--- src/rtl/mem_pkg.sv ---
// Shared types and helpers for the MEM-stage access unit: FSM state codes,
// access-size encoding and the alignment rule.
package mem_pkg;

  localparam int BEAT_BYTES = 4;

  typedef logic [1:0] state_t;
  localparam state_t ST_IDLE  = 2'd0;
  localparam state_t ST_BEAT0 = 2'd1;
  localparam state_t ST_BEAT1 = 2'd2;
  localparam state_t ST_DONE  = 2'd3;

  typedef enum logic [1:0] {
    SZ_BYTE   = 2'd0,
    SZ_WORD   = 2'd1,
    SZ_DOUBLE = 2'd2
  } size_t;

  // Byte takes priority if both size flags are set by the decoder.
  function automatic size_t decode_size(input logic byte_op, input logic dbl_op);
    if (byte_op)     return SZ_BYTE;
    else if (dbl_op) return SZ_DOUBLE;
    else             return SZ_WORD;
  endfunction

  function automatic logic is_aligned(input size_t sz, input logic [2:0] lo);
    case (sz)
      SZ_BYTE:   return 1'b1;
      SZ_WORD:   return (lo[1:0] == 2'b00);
      SZ_DOUBLE: return (lo == 3'b000);
      default:   return 1'b0;
    endcase
  endfunction

endpackage

--- src/rtl/mem_access_unit_if.sv ---
// Req/ack data-memory bus between the MEM-stage unit (master) and memory (slave).
interface mem_access_unit_if #(
  parameter int ADDR_W = 32
);
  logic              mem_req;
  logic              mem_we;
  logic [ADDR_W-1:0] mem_addr;
  logic [31:0]       mem_wdata;
  logic [3:0]        mem_be;
  logic              mem_ack;
  logic [31:0]       mem_rdata;

  modport master (
    output mem_req, mem_we, mem_addr, mem_wdata, mem_be,
    input  mem_ack, mem_rdata
  );

  modport slave (
    input  mem_req, mem_we, mem_addr, mem_wdata, mem_be,
    output mem_ack, mem_rdata
  );
endinterface

--- src/rtl/mem_lane_align.sv ---
// Combinational lane steering: byte enables and write data for a beat,
// plus read-lane extraction with sign extension.
module mem_lane_align
  import mem_pkg::*;
(
  input  size_t       size,
  input  logic [1:0]  byte_off,
  input  logic        upper_beat,
  input  logic [63:0] store_data,
  input  logic [31:0] rdata,
  output logic [3:0]  be,
  output logic [31:0] wdata,
  output logic [63:0] load_data
);

  logic [7:0] rd_lane;

  always_comb begin
    be        = 4'hF;
    wdata     = store_data[31:0];
    rd_lane   = rdata[{byte_off, 3'b000} +: 8];
    load_data = {{32{rdata[31]}}, rdata};
    case (size)
      SZ_BYTE: begin
        be        = 4'b0001 << byte_off;
        wdata     = {4{store_data[7:0]}};
        load_data = {{56{rd_lane[7]}}, rd_lane};
      end
      SZ_DOUBLE: begin
        wdata = upper_beat ? store_data[63:32] : store_data[31:0];
      end
      default: ;
    endcase
  end

endmodule

--- src/rtl/mem_access_unit.sv ---
// MEM-stage unit: decodes the EXE/MEM register, runs one or two req/ack beats
// on the data bus, stalls upstream while busy and loads MEM/WB on retire.
module mem_access_unit
  import mem_pkg::*;
#(
  parameter int ADDR_W = 32,
  parameter int BUS_W  = 32
) (
  input  logic        clk,
  input  logic        rst_n,
  input  logic [63:0] EXE_MEM_Result,
  input  logic [63:0] EXE_MEM_Treg,
  input  logic [4:0]  EXE_MEM_DstReg,
  input  logic        EXE_MEM_MemRead,
  input  logic        EXE_MEM_MemWrite,
  input  logic        EXE_MEM_MemtoReg,
  input  logic        EXE_MEM_RegWrite,
  input  logic        EXE_MEM_Byte,
  input  logic        EXE_MEM_double,
  mem_access_unit_if.master bus,
  output logic        MEM_Stall,
  output logic        MEM_AlignErr,
  output logic [63:0] MEM_WB_Data,
  output logic [4:0]  MEM_WB_DstReg,
  output logic        MEM_WB_RegWrite,
  output logic        MEM_WB_MemtoReg
);

  state_t            state_q, state_d;
  logic              req_q, req_d;
  logic              we_q, we_d;
  logic [ADDR_W-1:0] addr_q, addr_d;
  logic [BUS_W-1:0]  wdata_q, wdata_d;
  logic [3:0]        be_q, be_d;
  logic [63:0]       buf_q, buf_d;
  logic              align_err_q, align_err_d;
  logic [63:0]       wb_data_q, wb_data_d;
  logic [4:0]        wb_dst_q, wb_dst_d;
  logic              wb_rw_q, wb_rw_d;
  logic              wb_m2r_q, wb_m2r_d;
  logic              stall;

  logic              memop;
  logic              aligned;
  size_t             size;
  logic [ADDR_W-1:0] byte_addr;
  logic [ADDR_W-1:0] word_addr;
  logic [3:0]        lane_be;
  logic [31:0]       lane_wdata;
  logic [63:0]       lane_load;

  assign memop     = EXE_MEM_MemRead | EXE_MEM_MemWrite;
  assign size      = decode_size(EXE_MEM_Byte, EXE_MEM_double);
  assign byte_addr = EXE_MEM_Result[ADDR_W-1:0];
  assign word_addr = {byte_addr[ADDR_W-1:2], 2'b00};
  assign aligned   = is_aligned(size, byte_addr[2:0]);

  // In BEAT0 the lane unit prepares the upper half for a following double beat.
  mem_lane_align u_lane (
    .size       (size),
    .byte_off   (byte_addr[1:0]),
    .upper_beat (state_q == ST_BEAT0),
    .store_data (EXE_MEM_Treg),
    .rdata      (bus.mem_rdata),
    .be         (lane_be),
    .wdata      (lane_wdata),
    .load_data  (lane_load)
  );

  always_comb begin
    state_d     = state_q;
    req_d       = req_q;
    we_d        = we_q;
    addr_d      = addr_q;
    wdata_d     = wdata_q;
    be_d        = be_q;
    buf_d       = buf_q;
    align_err_d = 1'b0;
    wb_data_d   = wb_data_q;
    wb_dst_d    = wb_dst_q;
    wb_rw_d     = wb_rw_q;
    wb_m2r_d    = wb_m2r_q;
    stall       = 1'b0;

    case (state_q)
      ST_IDLE: begin
        if (memop && aligned) begin
          stall   = 1'b1;
          state_d = ST_BEAT0;
          req_d   = 1'b1;
          we_d    = EXE_MEM_MemWrite;
          addr_d  = word_addr;
          wdata_d = lane_wdata;
          be_d    = lane_be;
        end else if (memop) begin
          align_err_d = 1'b1;
          wb_data_d   = '0;
          wb_dst_d    = '0;
          wb_rw_d     = 1'b0;
          wb_m2r_d    = 1'b0;
        end else begin
          wb_data_d = EXE_MEM_Result;
          wb_dst_d  = EXE_MEM_DstReg;
          wb_rw_d   = EXE_MEM_RegWrite;
          wb_m2r_d  = EXE_MEM_MemtoReg;
        end
      end

      ST_BEAT0: begin
        stall = 1'b1;
        if (bus.mem_ack) begin
          if (size == SZ_DOUBLE) begin
            state_d = ST_BEAT1;
            addr_d  = word_addr + ADDR_W'(BEAT_BYTES);
            wdata_d = lane_wdata;
            be_d    = lane_be;
            buf_d   = {buf_q[63:32], bus.mem_rdata};
          end else begin
            state_d = ST_DONE;
            req_d   = 1'b0;
            we_d    = 1'b0;
            buf_d   = lane_load;
          end
        end
      end

      ST_BEAT1: begin
        stall = 1'b1;
        if (bus.mem_ack) begin
          state_d = ST_DONE;
          req_d   = 1'b0;
          we_d    = 1'b0;
          buf_d   = {bus.mem_rdata, buf_q[31:0]};
        end
      end

      ST_DONE: begin
        state_d   = ST_IDLE;
        wb_data_d = (EXE_MEM_MemRead && !EXE_MEM_MemWrite) ? buf_q : EXE_MEM_Result;
        wb_dst_d  = EXE_MEM_DstReg;
        wb_rw_d   = EXE_MEM_RegWrite;
        wb_m2r_d  = EXE_MEM_MemtoReg;
      end

      default: state_d = ST_IDLE;
    endcase
  end

  always_ff @(posedge clk or negedge rst_n) begin
    if (!rst_n) begin
      state_q     <= ST_IDLE;
      req_q       <= 1'b0;
      we_q        <= 1'b0;
      addr_q      <= '0;
      wdata_q     <= '0;
      be_q        <= '0;
      buf_q       <= '0;
      align_err_q <= 1'b0;
      wb_data_q   <= '0;
      wb_dst_q    <= '0;
      wb_rw_q     <= 1'b0;
      wb_m2r_q    <= 1'b0;
    end else begin
      state_q     <= state_d;
      req_q       <= req_d;
      we_q        <= we_d;
      addr_q      <= addr_d;
      wdata_q     <= wdata_d;
      be_q        <= be_d;
      buf_q       <= buf_d;
      align_err_q <= align_err_d;
      wb_data_q   <= wb_data_d;
      wb_dst_q    <= wb_dst_d;
      wb_rw_q     <= wb_rw_d;
      wb_m2r_q    <= wb_m2r_d;
    end
  end

  // Stall is combinational, so it must also be forced low while reset is held.
  assign MEM_Stall       = stall & rst_n;
  assign MEM_AlignErr    = align_err_q;
  assign MEM_WB_Data     = wb_data_q;
  assign MEM_WB_DstReg   = wb_dst_q;
  assign MEM_WB_RegWrite = wb_rw_q;
  assign MEM_WB_MemtoReg = wb_m2r_q;

  assign bus.mem_req   = req_q;
  assign bus.mem_we    = we_q;
  assign bus.mem_addr  = addr_q;
  assign bus.mem_wdata = wdata_q;
  assign bus.mem_be    = be_q;

endmodule

--- src/flat_wrapper.sv ---
// flat-port wrapper written by rule: the top's interface ports become plain ports
module mem_access_unit_flat import mem_pkg::*;
#(
  parameter int ADDR_W = 32,
  parameter int BUS_W  = 32
)
  (clk, rst_n, EXE_MEM_Result, EXE_MEM_Treg, EXE_MEM_DstReg, EXE_MEM_MemRead, EXE_MEM_MemWrite, EXE_MEM_MemtoReg, EXE_MEM_RegWrite, EXE_MEM_Byte, EXE_MEM_double, MEM_Stall, MEM_AlignErr, MEM_WB_Data, MEM_WB_DstReg, MEM_WB_RegWrite, MEM_WB_MemtoReg, bus_mem_req, bus_mem_we, bus_mem_addr, bus_mem_wdata, bus_mem_be, bus_mem_ack, bus_mem_rdata);
  mem_access_unit_if #(.ADDR_W(ADDR_W)) bus_i ();
  input  logic clk;
  input  logic rst_n;
  input  logic [63:0] EXE_MEM_Result;
  input  logic [63:0] EXE_MEM_Treg;
  input  logic [4:0] EXE_MEM_DstReg;
  input  logic EXE_MEM_MemRead;
  input  logic EXE_MEM_MemWrite;
  input  logic EXE_MEM_MemtoReg;
  input  logic EXE_MEM_RegWrite;
  input  logic EXE_MEM_Byte;
  input  logic EXE_MEM_double;
  output logic MEM_Stall;
  output logic MEM_AlignErr;
  output logic [63:0] MEM_WB_Data;
  output logic [4:0] MEM_WB_DstReg;
  output logic MEM_WB_RegWrite;
  output logic MEM_WB_MemtoReg;
  output wire logic [$bits(bus_i.mem_req)-1:0] bus_mem_req;
  output wire logic [$bits(bus_i.mem_we)-1:0] bus_mem_we;
  output wire logic [$bits(bus_i.mem_addr)-1:0] bus_mem_addr;
  output wire logic [$bits(bus_i.mem_wdata)-1:0] bus_mem_wdata;
  output wire logic [$bits(bus_i.mem_be)-1:0] bus_mem_be;
  input wire logic [$bits(bus_i.mem_ack)-1:0] bus_mem_ack;
  input wire logic [$bits(bus_i.mem_rdata)-1:0] bus_mem_rdata;
  assign bus_mem_req = bus_i.mem_req;
  assign bus_mem_we = bus_i.mem_we;
  assign bus_mem_addr = bus_i.mem_addr;
  assign bus_mem_wdata = bus_i.mem_wdata;
  assign bus_mem_be = bus_i.mem_be;
  assign bus_i.mem_ack = bus_mem_ack;
  assign bus_i.mem_rdata = bus_mem_rdata;
  mem_access_unit #(.ADDR_W(ADDR_W), .BUS_W(BUS_W)) u_core (.clk(clk), .rst_n(rst_n), .EXE_MEM_Result(EXE_MEM_Result), .EXE_MEM_Treg(EXE_MEM_Treg), .EXE_MEM_DstReg(EXE_MEM_DstReg), .EXE_MEM_MemRead(EXE_MEM_MemRead), .EXE_MEM_MemWrite(EXE_MEM_MemWrite), .EXE_MEM_MemtoReg(EXE_MEM_MemtoReg), .EXE_MEM_RegWrite(EXE_MEM_RegWrite), .EXE_MEM_Byte(EXE_MEM_Byte), .EXE_MEM_double(EXE_MEM_double), .bus(bus_i), .MEM_Stall(MEM_Stall), .MEM_AlignErr(MEM_AlignErr), .MEM_WB_Data(MEM_WB_Data), .MEM_WB_DstReg(MEM_WB_DstReg), .MEM_WB_RegWrite(MEM_WB_RegWrite), .MEM_WB_MemtoReg(MEM_WB_MemtoReg));
endmodule
--- config.mk ---
export PLATFORM = asap7
export DESIGN_NAME = mem_access_unit_flat
export DESIGN_NICKNAME = d
export VERILOG_FILES = /design/src/rtl/mem_pkg.sv /design/src/rtl/mem_access_unit_if.sv /design/src/rtl/mem_lane_align.sv /design/src/rtl/mem_access_unit.sv /design/src/flat_wrapper.sv
export SDC_FILE = /design/constraint.sdc
export NUM_CORES = 1
export LEC_CHECK = 0
export ABC_CLOCK_PERIOD_IN_PS = 240
export CELL_PAD_IN_SITES_DETAIL_PLACEMENT = 0
export CELL_PAD_IN_SITES_GLOBAL_PLACEMENT = 1
export CORE_ASPECT_RATIO = 1.1
export CORE_UTILIZATION = 51
export CORNER = BC
export CTS_BUF_LIST = BUFx8_ASAP7_75t_R
export CTS_CLUSTER_DIAMETER = 50
export DETAILED_ROUTE_END_ITERATION = 8
export DONT_BUFFER_PORTS = 1
export PLACE_DENSITY_LB_ADDON = 0.1
export SYNTH_ARGS = -nofsm -noshare
export SYNTH_HDL_FRONTEND = slang
export SYNTH_SLANG_ARGS = --single-unit
--- constraint.sdc ---
# times in ps, capacitances in fF
create_clock -name clk -period 240 [get_ports clk]
set_input_delay 24 -clock clk [delete_from_list [all_inputs] [get_ports clk]]
set_output_delay 24 -clock clk [all_outputs]
set_load 1 [all_outputs]
==> results.tsv, run 1 <==
metric	value	unit
CP arrival	289	ps
CP Depth	9	
Crit path largest cell delay	44	ps
sequential power share	0.367	
CP Launch Type	flop	
initial drt markers	373	
worst-margin pin slew	281	ps
worst min-delay path startpoint	EXE_MEM_Result[0]	
wirelength, routed	4.86	mm
crit path kind	flop to flop	
crit path max fanout	24	
Warnings, synthesis	1	
TritonCTS clock tree	built	
switching part of the total	0.344	
CTS buffer count	24	
CP Buf/Inv Count	5	
RR Startpoint	u_core.state_q[0]	
clk_skew	5.59	ps
share of layout cells above drive strength 1	0.433	
Starting Density	0.514	
Worst EP required	290	ps
Final Hold Viols	0	
Die Ht	20.7	um
cell chain of the critical path	BUFx3 > BUFx3 > NOR2x2 > AND3x1 > BUFx4f > AO221x1 > BUFx2 > OA21x2 > BUFx2	
static leakage	105	nW
Power Internal	4.76	mW
hpwl dp	3.01	mm
Syn Inst Count	1129	
synth unique cells	37	
Area Overhead vs Synth	31.5	%
drt pass-1 iters	7	
Max-Cap Viols	0	
global-route wire length before repair	6.71	mm
Placed Area	172	um^2
family with the most delay on the worst path	buffers and inverters	
DRC viols	0	
Pwr per Cell Area	33900	mW/mm^2
ant diodes	0	
count of pins over their slew limit	0	
WHS Endpoint	u_core.MEM_WB_Data[0]	
Bufs on Longest Clock Path	3	
GRT Util Overall	0.135	
nets	1952	
clock transition at the registers of the reported paths	14	ps
Final min period	239	ps
Avg Cell Area, Syn	0.144	um^2
ratio of final minimum period to clock period	0.994	
R2R Setup Slk	1	ps
fill count	1665	
M4 WL post-DR	629	um
vias in the first global route	12024	
pin count of the biggest net entering global routing	207	
M3 routed WL	2.38	mm
routed len/inst	2.52	um
Final GP Congestion	0.601	
Pwr Total	7.25	mW
CTS sink cnt	206	
Register-to-Register Path Depth	9	
port buffer count	0	
Clock power frac	0.143	
H-tree Lvls	1	
fmax	4.19	GHz
post-route cell area	214	um^2
IO Pins	317	
Seq cells post-synth	206	
cell area after synthesis	163	um^2
worst hold stages	3	
Clock Latency Late Sink	64	ps
row count	69	
Logic pwr share	0.490	
via count	14056	
Final Util	0.676	
clk root buf	BUFx8	
peak supply drop	0.00763	V
largest cells by area after synthesis	DFFASRHQNx1 (48%), AO221x1 (8.5%), INVx1 (6.6%), OA21x2 (6.3%), AOI22x1 (2.9%)	
TNS Setup	0	ps
M2 WL	1.55	mm
top-area cell type share of the netlist area	0.479	
Die X	19.0	um
core area	317	um^2
Slowest-stage cell, CP	DFFASRHQNx1	
status	complete, no violations	
sw power	2.49	mW
Hold WC Path Type	primary input to flop	
Crit. End Element	flop	
Setup-failing EPs final	0	
GR Overflow Total	0	
Seq/Total Area, Yosys	0.479	
Rel. slew slack	0.122	
post-DR vias/cell	7.27	
die area	395	um^2
post-route ant nets	0	
RR Endpoint	u_core.MEM_WB_Data[47]	
cell taking the most area after synthesis	DFFASRHQNx1	
per-stage QoR:
stage | std cells | worst slack, ps | hold slack (ps)
final | 1933 | 1.35 | 1.18
after global routing | 1933 | -1.87 | -0.263
after global placement | 1414 | 14.7 | 15.0
after CTS | 1754 | 2.65 | -23.0
after detailed placement | 1414 | 15.4 | 15.0
after floorplan | 1335 | 39.8 | 7.10
cells in the final DEF (no fill, tap or decap), types with 3 or more instances in the layout:
| cell type | count |
|---|---|
| AND2x2 | 52 |
| AND3x1 | 23 |
| AND4x1 | 21 |
| AND4x2 | 3 |
| AND5x1 | 8 |
| AO21x1 | 31 |
| AO21x2 | 15 |
| AO221x1 | 95 |
| AO22x1 | 7 |
| AOI211x1 | 5 |
| AOI21x1 | 39 |
| AOI22x1 | 32 |
| BUFx16f | 3 |
| BUFx2 | 457 |
| BUFx3 | 25 |
| BUFx6f | 11 |
| BUFx8 | 31 |
| DFFASRHQNx1 | 206 |
| INVx1 | 258 |
| NAND2x1 | 43 |
| OA211x2 | 38 |
| OA21x2 | 101 |
| OAI21x1 | 4 |
| OR2x2 | 5 |
| OR3x1 | 30 |
| TIEHIx1 | 206 |
| XNOR2x2 | 3 |
| XOR2x1 | 6 |
| XOR2x2 | 17 |
synth_stat cells:
cell type	instances
OR2x2	5
BUFx2	60
OA21x2	101
BUFx6f	5
XNOR2x2	3
NAND2x1	43
AND5x1	8
AOI21x1	39
AND3x1	24
DFFASRHQNx1	206
BUFx4f	8
AND2x4	1
XOR2x1	6
OA211x2	38
NOR2x2	1
OA31x2	1
AND4x2	1
TIEHIx1	1
AO22x1	7
OAI21x1	4
AND4x1	23
AO21x2	13
BUFx3	13
AO221x1	95
AND2x2	53
AND5x2	1
INVx2	1
TIELOx1	1
AO32x1	1
OR3x2	1
XOR2x2	17
NOR2x1	2
AOI22x1	32
AOI211x1	5
INVx1	246
AO21x1	33
OR3x1	30
per-layer routing:
layer,up-vias,track usage,part of all wire
M7,-,0.00142,0.0010
M6,2,0,0
M5,2,0.0496,0.061
M4,287,0.0459,0.13
M3,1270,0.273,0.49
M2,7571,0.295,0.32
M1,4924,-,-
worst reg2reg max path, stage delays in order, from the launching register on:
cell	delay, ps
DFFASRHQNx1	44
BUFx3	17
BUFx3	15
NOR2x2	12
AND3x1	28
BUFx4f	23
AO221x1	44
BUFx2	14
OA21x2	15
BUFx2	12
kinds of logic after synthesis:
logic type / count (synthesis) / share of synthesized area
buffers and inverters: 333 / 0.110
DFF: 206 / 0.479
and+or+nand+nor: 193 / 0.109
other: 2 / 0.000537
AOI/OAI and AO/OA: 369 / 0.274
xor gates and xnor gates: 26 / 0.0261
power groups by stage:
stage / clock (mW) / combinational (mW) / sequential (mW)
2_1_floorplan: 0 / 2.50 / 2.64
3_3_place_gp: 0 / 2.71 / 2.69
3_5_place_dp: 0 / 2.73 / 2.69
4_1_cts: 1.04 / 3.36 / 2.66
5_1_grt: 1.09 / 3.71 / 2.69
6_report: 1.04 / 3.55 / 2.66
timing repair:
| item | in CTS | in global routing |
|---|---|---|
| setup buffers | 3 | 10 |
| hold buffers | 293 | 165 |
| pin swaps | 0 | 15 |
| endpoints found under the hold margin | 409 | 99 |
| setup endpoints to repair | 1 | 61 |
| cloned | 1 | 3 |
registers in the layout, summed over array words and instances (netlist names):
signal                  cells
u_core.MEM_WB_RegWrite      1
u_core.MEM_WB_MemtoReg      1
u_core.bus.mem_be           4
u_core.bus.mem_req          1
u_core.buf_q               64
u_core.bus.mem_addr        30
u_core.MEM_WB_Data         64
u_core.bus.mem_wdata       32
u_core.state_q              2
u_core.MEM_WB_DstReg        5
u_core.MEM_AlignErr         1
u_core.bus.mem_we           1
layout make-up:
type | instances | area [um^2] | share of cell area
timing repair buffer | 503 | 39.4 | 0.184
clock inverter | 13 | 0.583 | 0.00272
sequential | 206 | 78.1 | 0.365
multi-input combinational | 588 | 66.9 | 0.312
tie | 208 | 9.10 | 0.0425
tap | 138 | 4.02 | 0.0188
clock buffer | 30 | 5.25 | 0.0245
inverter | 247 | 10.8 | 0.0506
how the worst max path moves through the flow:
stage                 startpoint                       end  slack [ps]
4_1_cts        u_core.state_q[0]    u_core.bus.mem_addr[7]           3
2_1_floorplan  u_core.state_q[0]  u_core.bus.mem_wdata[10]          40
6_report       u_core.state_q[0]    u_core.MEM_WB_Data[47]           1
5_1_grt        u_core.state_q[0]   u_core.bus.mem_addr[23]          -2
3_3_place_gp   u_core.state_q[1]     u_core.MEM_WB_Data[9]          15
3_5_place_dp   u_core.state_q[1]     u_core.MEM_WB_Data[9]          15
No activity file was read; power rests on OpenSTA's default activity.
==> inputs of run 2 (changes only) <==
CORE_UTILIZATION = 31   (was 51)
PLACE_DENSITY_LB_ADDON = 0.05   (was 0.1)
==> run 2 against run 1 <==
Effect of this change: fmax increased by 1.2%; sequential power about the same; register-to-register slack better by 3 ps; count of clock-buffer cells in the layout grew 4; sequential cell count stayed put; total power increased by 2.2%; via count rose by 2.6%; critical path depth unchanged; final cell count is 5.7% higher.
==> results.tsv, run 2 (same netlist as run 1, synthesis figures left out) <==
metric	value	unit
post-DR vias/cell	7.05	
crit path max fanout	35	
Die X	23.9	um
cell chain of the critical path	BUFx3 > AND2x4 > OA211x2 > AOI21x1 > BUFx10 > OR3x1 > BUFx2 > OAI21x1 > BUFx2	
WHS Endpoint	u_core.bus.mem_addr[3]	
DRC viols	0	
status	complete, no violations	
most used cell, CP	BUFx2	
clock transition at the registers of the reported paths	12	ps
Final Hold Viols	0	
Max-Cap Viols	0	
wirelength, routed	5.81	mm
RR Startpoint	u_core.state_q[1]	
Starting Density	0.314	
vias in the first global route	12013	
Slowest-stage cell, CP	DFFASRHQNx1	
peak supply drop	0.0113	V
commonest non-fill, non-tap cell in the layout	BUFx2	
Register-to-Register Path Depth	9	
Die Ht	26.0	um
Worst EP required	289	ps
CP Launch Type	flop	
via count	14415	
Hold WC Path Type	primary input to flop	
GRT Util Overall	0.103	
hpwl dp	3.76	mm
Crit. End Element	flop	
row count	88	
count of pins over their slew limit	0	
ratio of final minimum period to clock period	0.982	
port buffer count	0	
R2R Setup Slk	4	ps
static leakage	108	nW
CP arrival	285	ps
Setup-failing EPs final	0	
crit path kind	flop to flop	
pin count of the biggest net entering global routing	206	
share of layout cells above drive strength 1	0.457	
GR Overflow Total	0	
global-route wire length before repair	7.72	mm
IO Pins	317	
worst min-delay path startpoint	EXE_MEM_Result[3]	
M4 WL post-DR	595	um
CTS sink cnt	206	
Final Util	0.426	
worst-margin pin slew	208	ps
Multi-input gate area	66.8	um^2
unrepaired setup endpoints after global routing	true	
H-tree Lvls	1	
Bufs on Longest Clock Path	3	
fill count	2803	
clk_skew	4.21	ps
routed len/inst	2.84	um
ant diodes	0	
nets	2029	
M3 routed WL	2.75	mm
commonest cells after routing, fill and taps aside	BUFx2 (535), INVx1 (253), DFFASRHQNx1 (206), TIEHIx1 (206), OA21x2 (101)	
Pwr per Cell Area	33600	mW/mm^2
register area	78.1	um^2
M2 WL	2.20	mm
worst hold stages	4	
Area Overhead vs Synth	35.6	%
CTS buffer count	27	
initial drt markers	347	
Final min period	236	ps
core area	518	um^2
Crit path largest cell delay	45	ps
Hold WS	2.31	ps
post-route ant nets	0	
Rel. slew slack	0.350	
die area	621	um^2
Final GP Congestion	0.579	
drt pass-1 iters	4	
clk root buf	BUFx8	
Clock Latency Late Sink	64	ps
fmax	4.24	GHz
RR Endpoint	u_core.bus.mem_addr[5]	
TritonCTS clock tree	built	
## run 2: changes by cell type in the layout (fill, tap and decap cells not counted), sizes merged
cell / change
BUF: +78
INV: -5
## run 2: final cells by class
class,count,area share
flip-flops and latches,206,0.354
multi-input cells,588,0.303
repair buffers,577,0.202
inverters,247,0.0491
tie cells,208,0.0412
clock buffers,34,0.0269
well taps,176,0.0232
clock inverters,8,0.00172
## run 2: worst max path at each step
stage | from | to | slack (ps) | depth (start not counted)
2_1_floorplan | u_core.state_q[0] | u_core.bus.mem_wdata[10] | 40 | 8
3_3_place_gp | u_core.state_q[1] | u_core.bus.mem_wdata[28] | 10 | 6
3_5_place_dp | u_core.state_q[1] | u_core.bus.mem_wdata[11] | 8 | 6
4_1_cts | u_core.state_q[1] | MEM_Stall | 5 | 5
5_1_grt | u_core.state_q[1] | u_core.bus.mem_wdata[20] | -8 | 7
6_report | u_core.state_q[1] | u_core.bus.mem_addr[5] | 4 | 9
## run 2: power breakdown
group / switching (mW) / internal, mW / total (mW)
combinational: 1.70 / 1.92 / 3.62
sequential: 0.352 / 2.31 / 2.66
clock: 0.485 / 0.644 / 1.13
## run 2: routing by layer
layer,vias up,GRT usage
M1,5073,-
M2,8138,0.228
M3,971,0.198
M4,231,0.0454
M5,2,0.0332
M6,0,0.000102
M7,-,0.000631
## run 2: repair_timing
| item | CTS | global route |
|---|---|---|
| gates cloned | 2 | 0 |
| setup endpoints to repair | 1 | 45 |
| hold buffers | 303 | 232 |
| pin swaps | 0 | 3 |
| endpoints found under the hold margin | 410 | 168 |
| setup buffers | 3 | 3 |
## run 2: metrics by stage
step	cell area [um^2]	TNS, ps	setup WS (ps)	total power, mW	cells
after floorplan	172	0	39.8	5.14	1335
after global placement	174	0	9.54	5.51	1457
after detailed placement	174	0	8.00	5.51	1457
after CTS	203	0	5.14	7.28	1807
after global routing	221	-53.1	-7.86	7.70	2044
final	221	0	4.25	7.41	2044
## run 2: worst max-delay path: cells and delay by family (launching register included)
kind                   cells  cell delay [ps]
AOI/OAI and AO/OA          3               43
and+or+nand+nor            2               43
buffers and inverters      4               70
DFF                        1               45
==> inputs of run 3 (changes only) <==
CORE_ASPECT_RATIO = 1.25   (was 1.1)
GPL_TIMING_DRIVEN = 0   (was unset)
==> run 3 against run 2 <==
Effect of this change: largest power group unchanged; utilization is 0.28 points lower; total power shrank 2.5%; count of clock-buffer cells in the layout is 3 lower; critical path depth stayed put; critical endpoint is now u_core.bus.mem_addr[10]; die area about the same; via count is 2.4% lower.
==> results.tsv, run 3 (same netlist as run 1, synthesis figures left out) <==
metric	value	unit
Die X	22.5	um
Final GP Congestion	0.570	
crit path kind	flop to flop	
Hold WC Path Type	primary input to async pin	
CTS buffer count	26	
Worst EP required	289	ps
die area	622	um^2
hpwl dp	3.97	mm
Final Hold Viols	0	
row count	94	
commonest non-fill, non-tap cell in the layout	BUFx2	
Area Overhead vs Synth	34.9	%
Pwr per Cell Area	32900	mW/mm^2
status	complete, no violations	
ant diodes	0	
pin count of the biggest net entering global routing	206	
fill count	2838	
Final Util	0.423	
static leakage	107	nW
ratio of final minimum period to clock period	0.982	
routed len/inst	2.79	um
Setup-failing EPs final	0	
CP arrival	285	ps
Starting Density	0.314	
CTS sink cnt	206	
Max-Cap Viols	0	
unrepaired setup endpoints after global routing	true	
Clock Latency Late Sink	64	ps
count of pins over their slew limit	0	
clk root buf	BUFx8	
TritonCTS clock tree	built	
Multi-input gate area	66.9	um^2
clk_skew	4.59	ps
GRT Util Overall	0.104	
crit path launch	u_core.state_q[0]	
worst-margin pin slew	168	ps
RR Startpoint	u_core.state_q[0]	
commonest cells after routing, fill and taps aside	BUFx2 (519), INVx1 (256), DFFASRHQNx1 (206), TIEHIx1 (206), OA21x2 (101)	
fmax	4.24	GHz
global-route wire length before repair	7.80	mm
post-route cell area	220	um^2
Rel. slew slack	0.475	
vias in the first global route	12076	
post-route ant nets	0	
core area	519	um^2
clock transition at the registers of the reported paths	12	ps
GR Overflow Total	0	
drt pass-1 iters	4	
DRC viols	0	
nets	2016	
R2R Setup Slk	4	ps
initial drt markers	394	
crit path max fanout	6	
H-tree Lvls	1	
peak supply drop	0.00676	V
wirelength, routed	5.70	mm
Die Ht	27.6	um
register area	78.1	um^2
Placed Area	177	um^2
port buffer count	0	
share of layout cells above drive strength 1	0.451	
CP Launch Type	flop	
Bufs on Longest Clock Path	3	
IO Pins	317	
Crit. End Element	flop	
Final min period	236	ps
via count	14068	
post-DR vias/cell	6.88	
## run 3: cell count changes in the layout (fill, tap and decap cells not counted), sizes merged
cell / previous run / this run
BUF: 611 / 596
INV: 255 / 259
## run 3: critical path: stages (launching register included)
cell         delay (ps)
DFFASRHQNx1          54
BUFx3                23
INVx4                 8
AND5x2               31
BUFx6f               19
AND4x1               26
XOR2x1               17
BUFx2                14
AO21x1               13
BUFx2                13
## run 3: layout make-up
cell class	instances	area share
inverters	247	0.0494
clock buffers	31	0.0247
tie cells	208	0.0414
repair buffers	479	0.162
plain buffers	86	0.0348
multi-input cells	588	0.305
flip-flops and latches	206	0.355
well taps	188	0.0249
clock inverters	12	0.00252
## run 3: report_power, final
part           switching, mW  total [mW]  internal [mW]
logic                   1.69        3.49           1.80
registers              0.346        2.66           2.31
clock network          0.486        1.08          0.591
## run 3: worst paths after layout
check / to / depth (start not counted)
worst max-delay path: u_core.bus.mem_addr[10] / 9
worst min-delay path: u_core.buf_q[54] / 4
worst max register to register: u_core.bus.mem_addr[10] / 9
worst min register to register: u_core.buf_q[50] / 1
max in group asynchronous: u_core.bus.mem_addr[6] / 6
min in group clk: u_core.bus.mem_wdata[0] / 5
## run 3: repair_timing
action,in CTS,in global routing
pin swaps,0,3
hold buffers,314,150
setup buffers,2,10
endpoints found under the hold margin,408,152
endpoints found under the setup margin,1,43
cloned,0,1
## run 3: through the flow
| step | TNS [ps] | hold slack, ps | power, mW | setup WS (ps) | std cells |
|---|---|---|---|---|---|
| after detailed placement | 0 | 16.1 | 5.59 | 11.5 | 1523 |
| final | 0 | 2.84 | 7.22 | 4.42 | 2045 |
| after floorplan | 0 | 7.10 | 5.14 | 39.8 | 1335 |
| after global routing | -2.59 | 0.0623 | 7.51 | -1.34 | 2045 |
| after global placement | 0 | 15.5 | 5.58 | 12.4 | 1523 |
| after CTS | 0 | -26.9 | 7.14 | 1.53 | 1882 |
## run 3: routing by layer
metal | wire [um] | GRT usage | vias up | share of wire
M7 | 0 | 0 | - | 0
M4 | 527 | 0.0350 | 208 | 0.092
M2 | 2170 | 0.232 | 7954 | 0.38
M1 | - | - | 5049 | -
M3 | 2770 | 0.212 | 857 | 0.49
M6 | 0 | 0 | 0 | 0
M5 | 229 | 0.0270 | 0 | 0.040
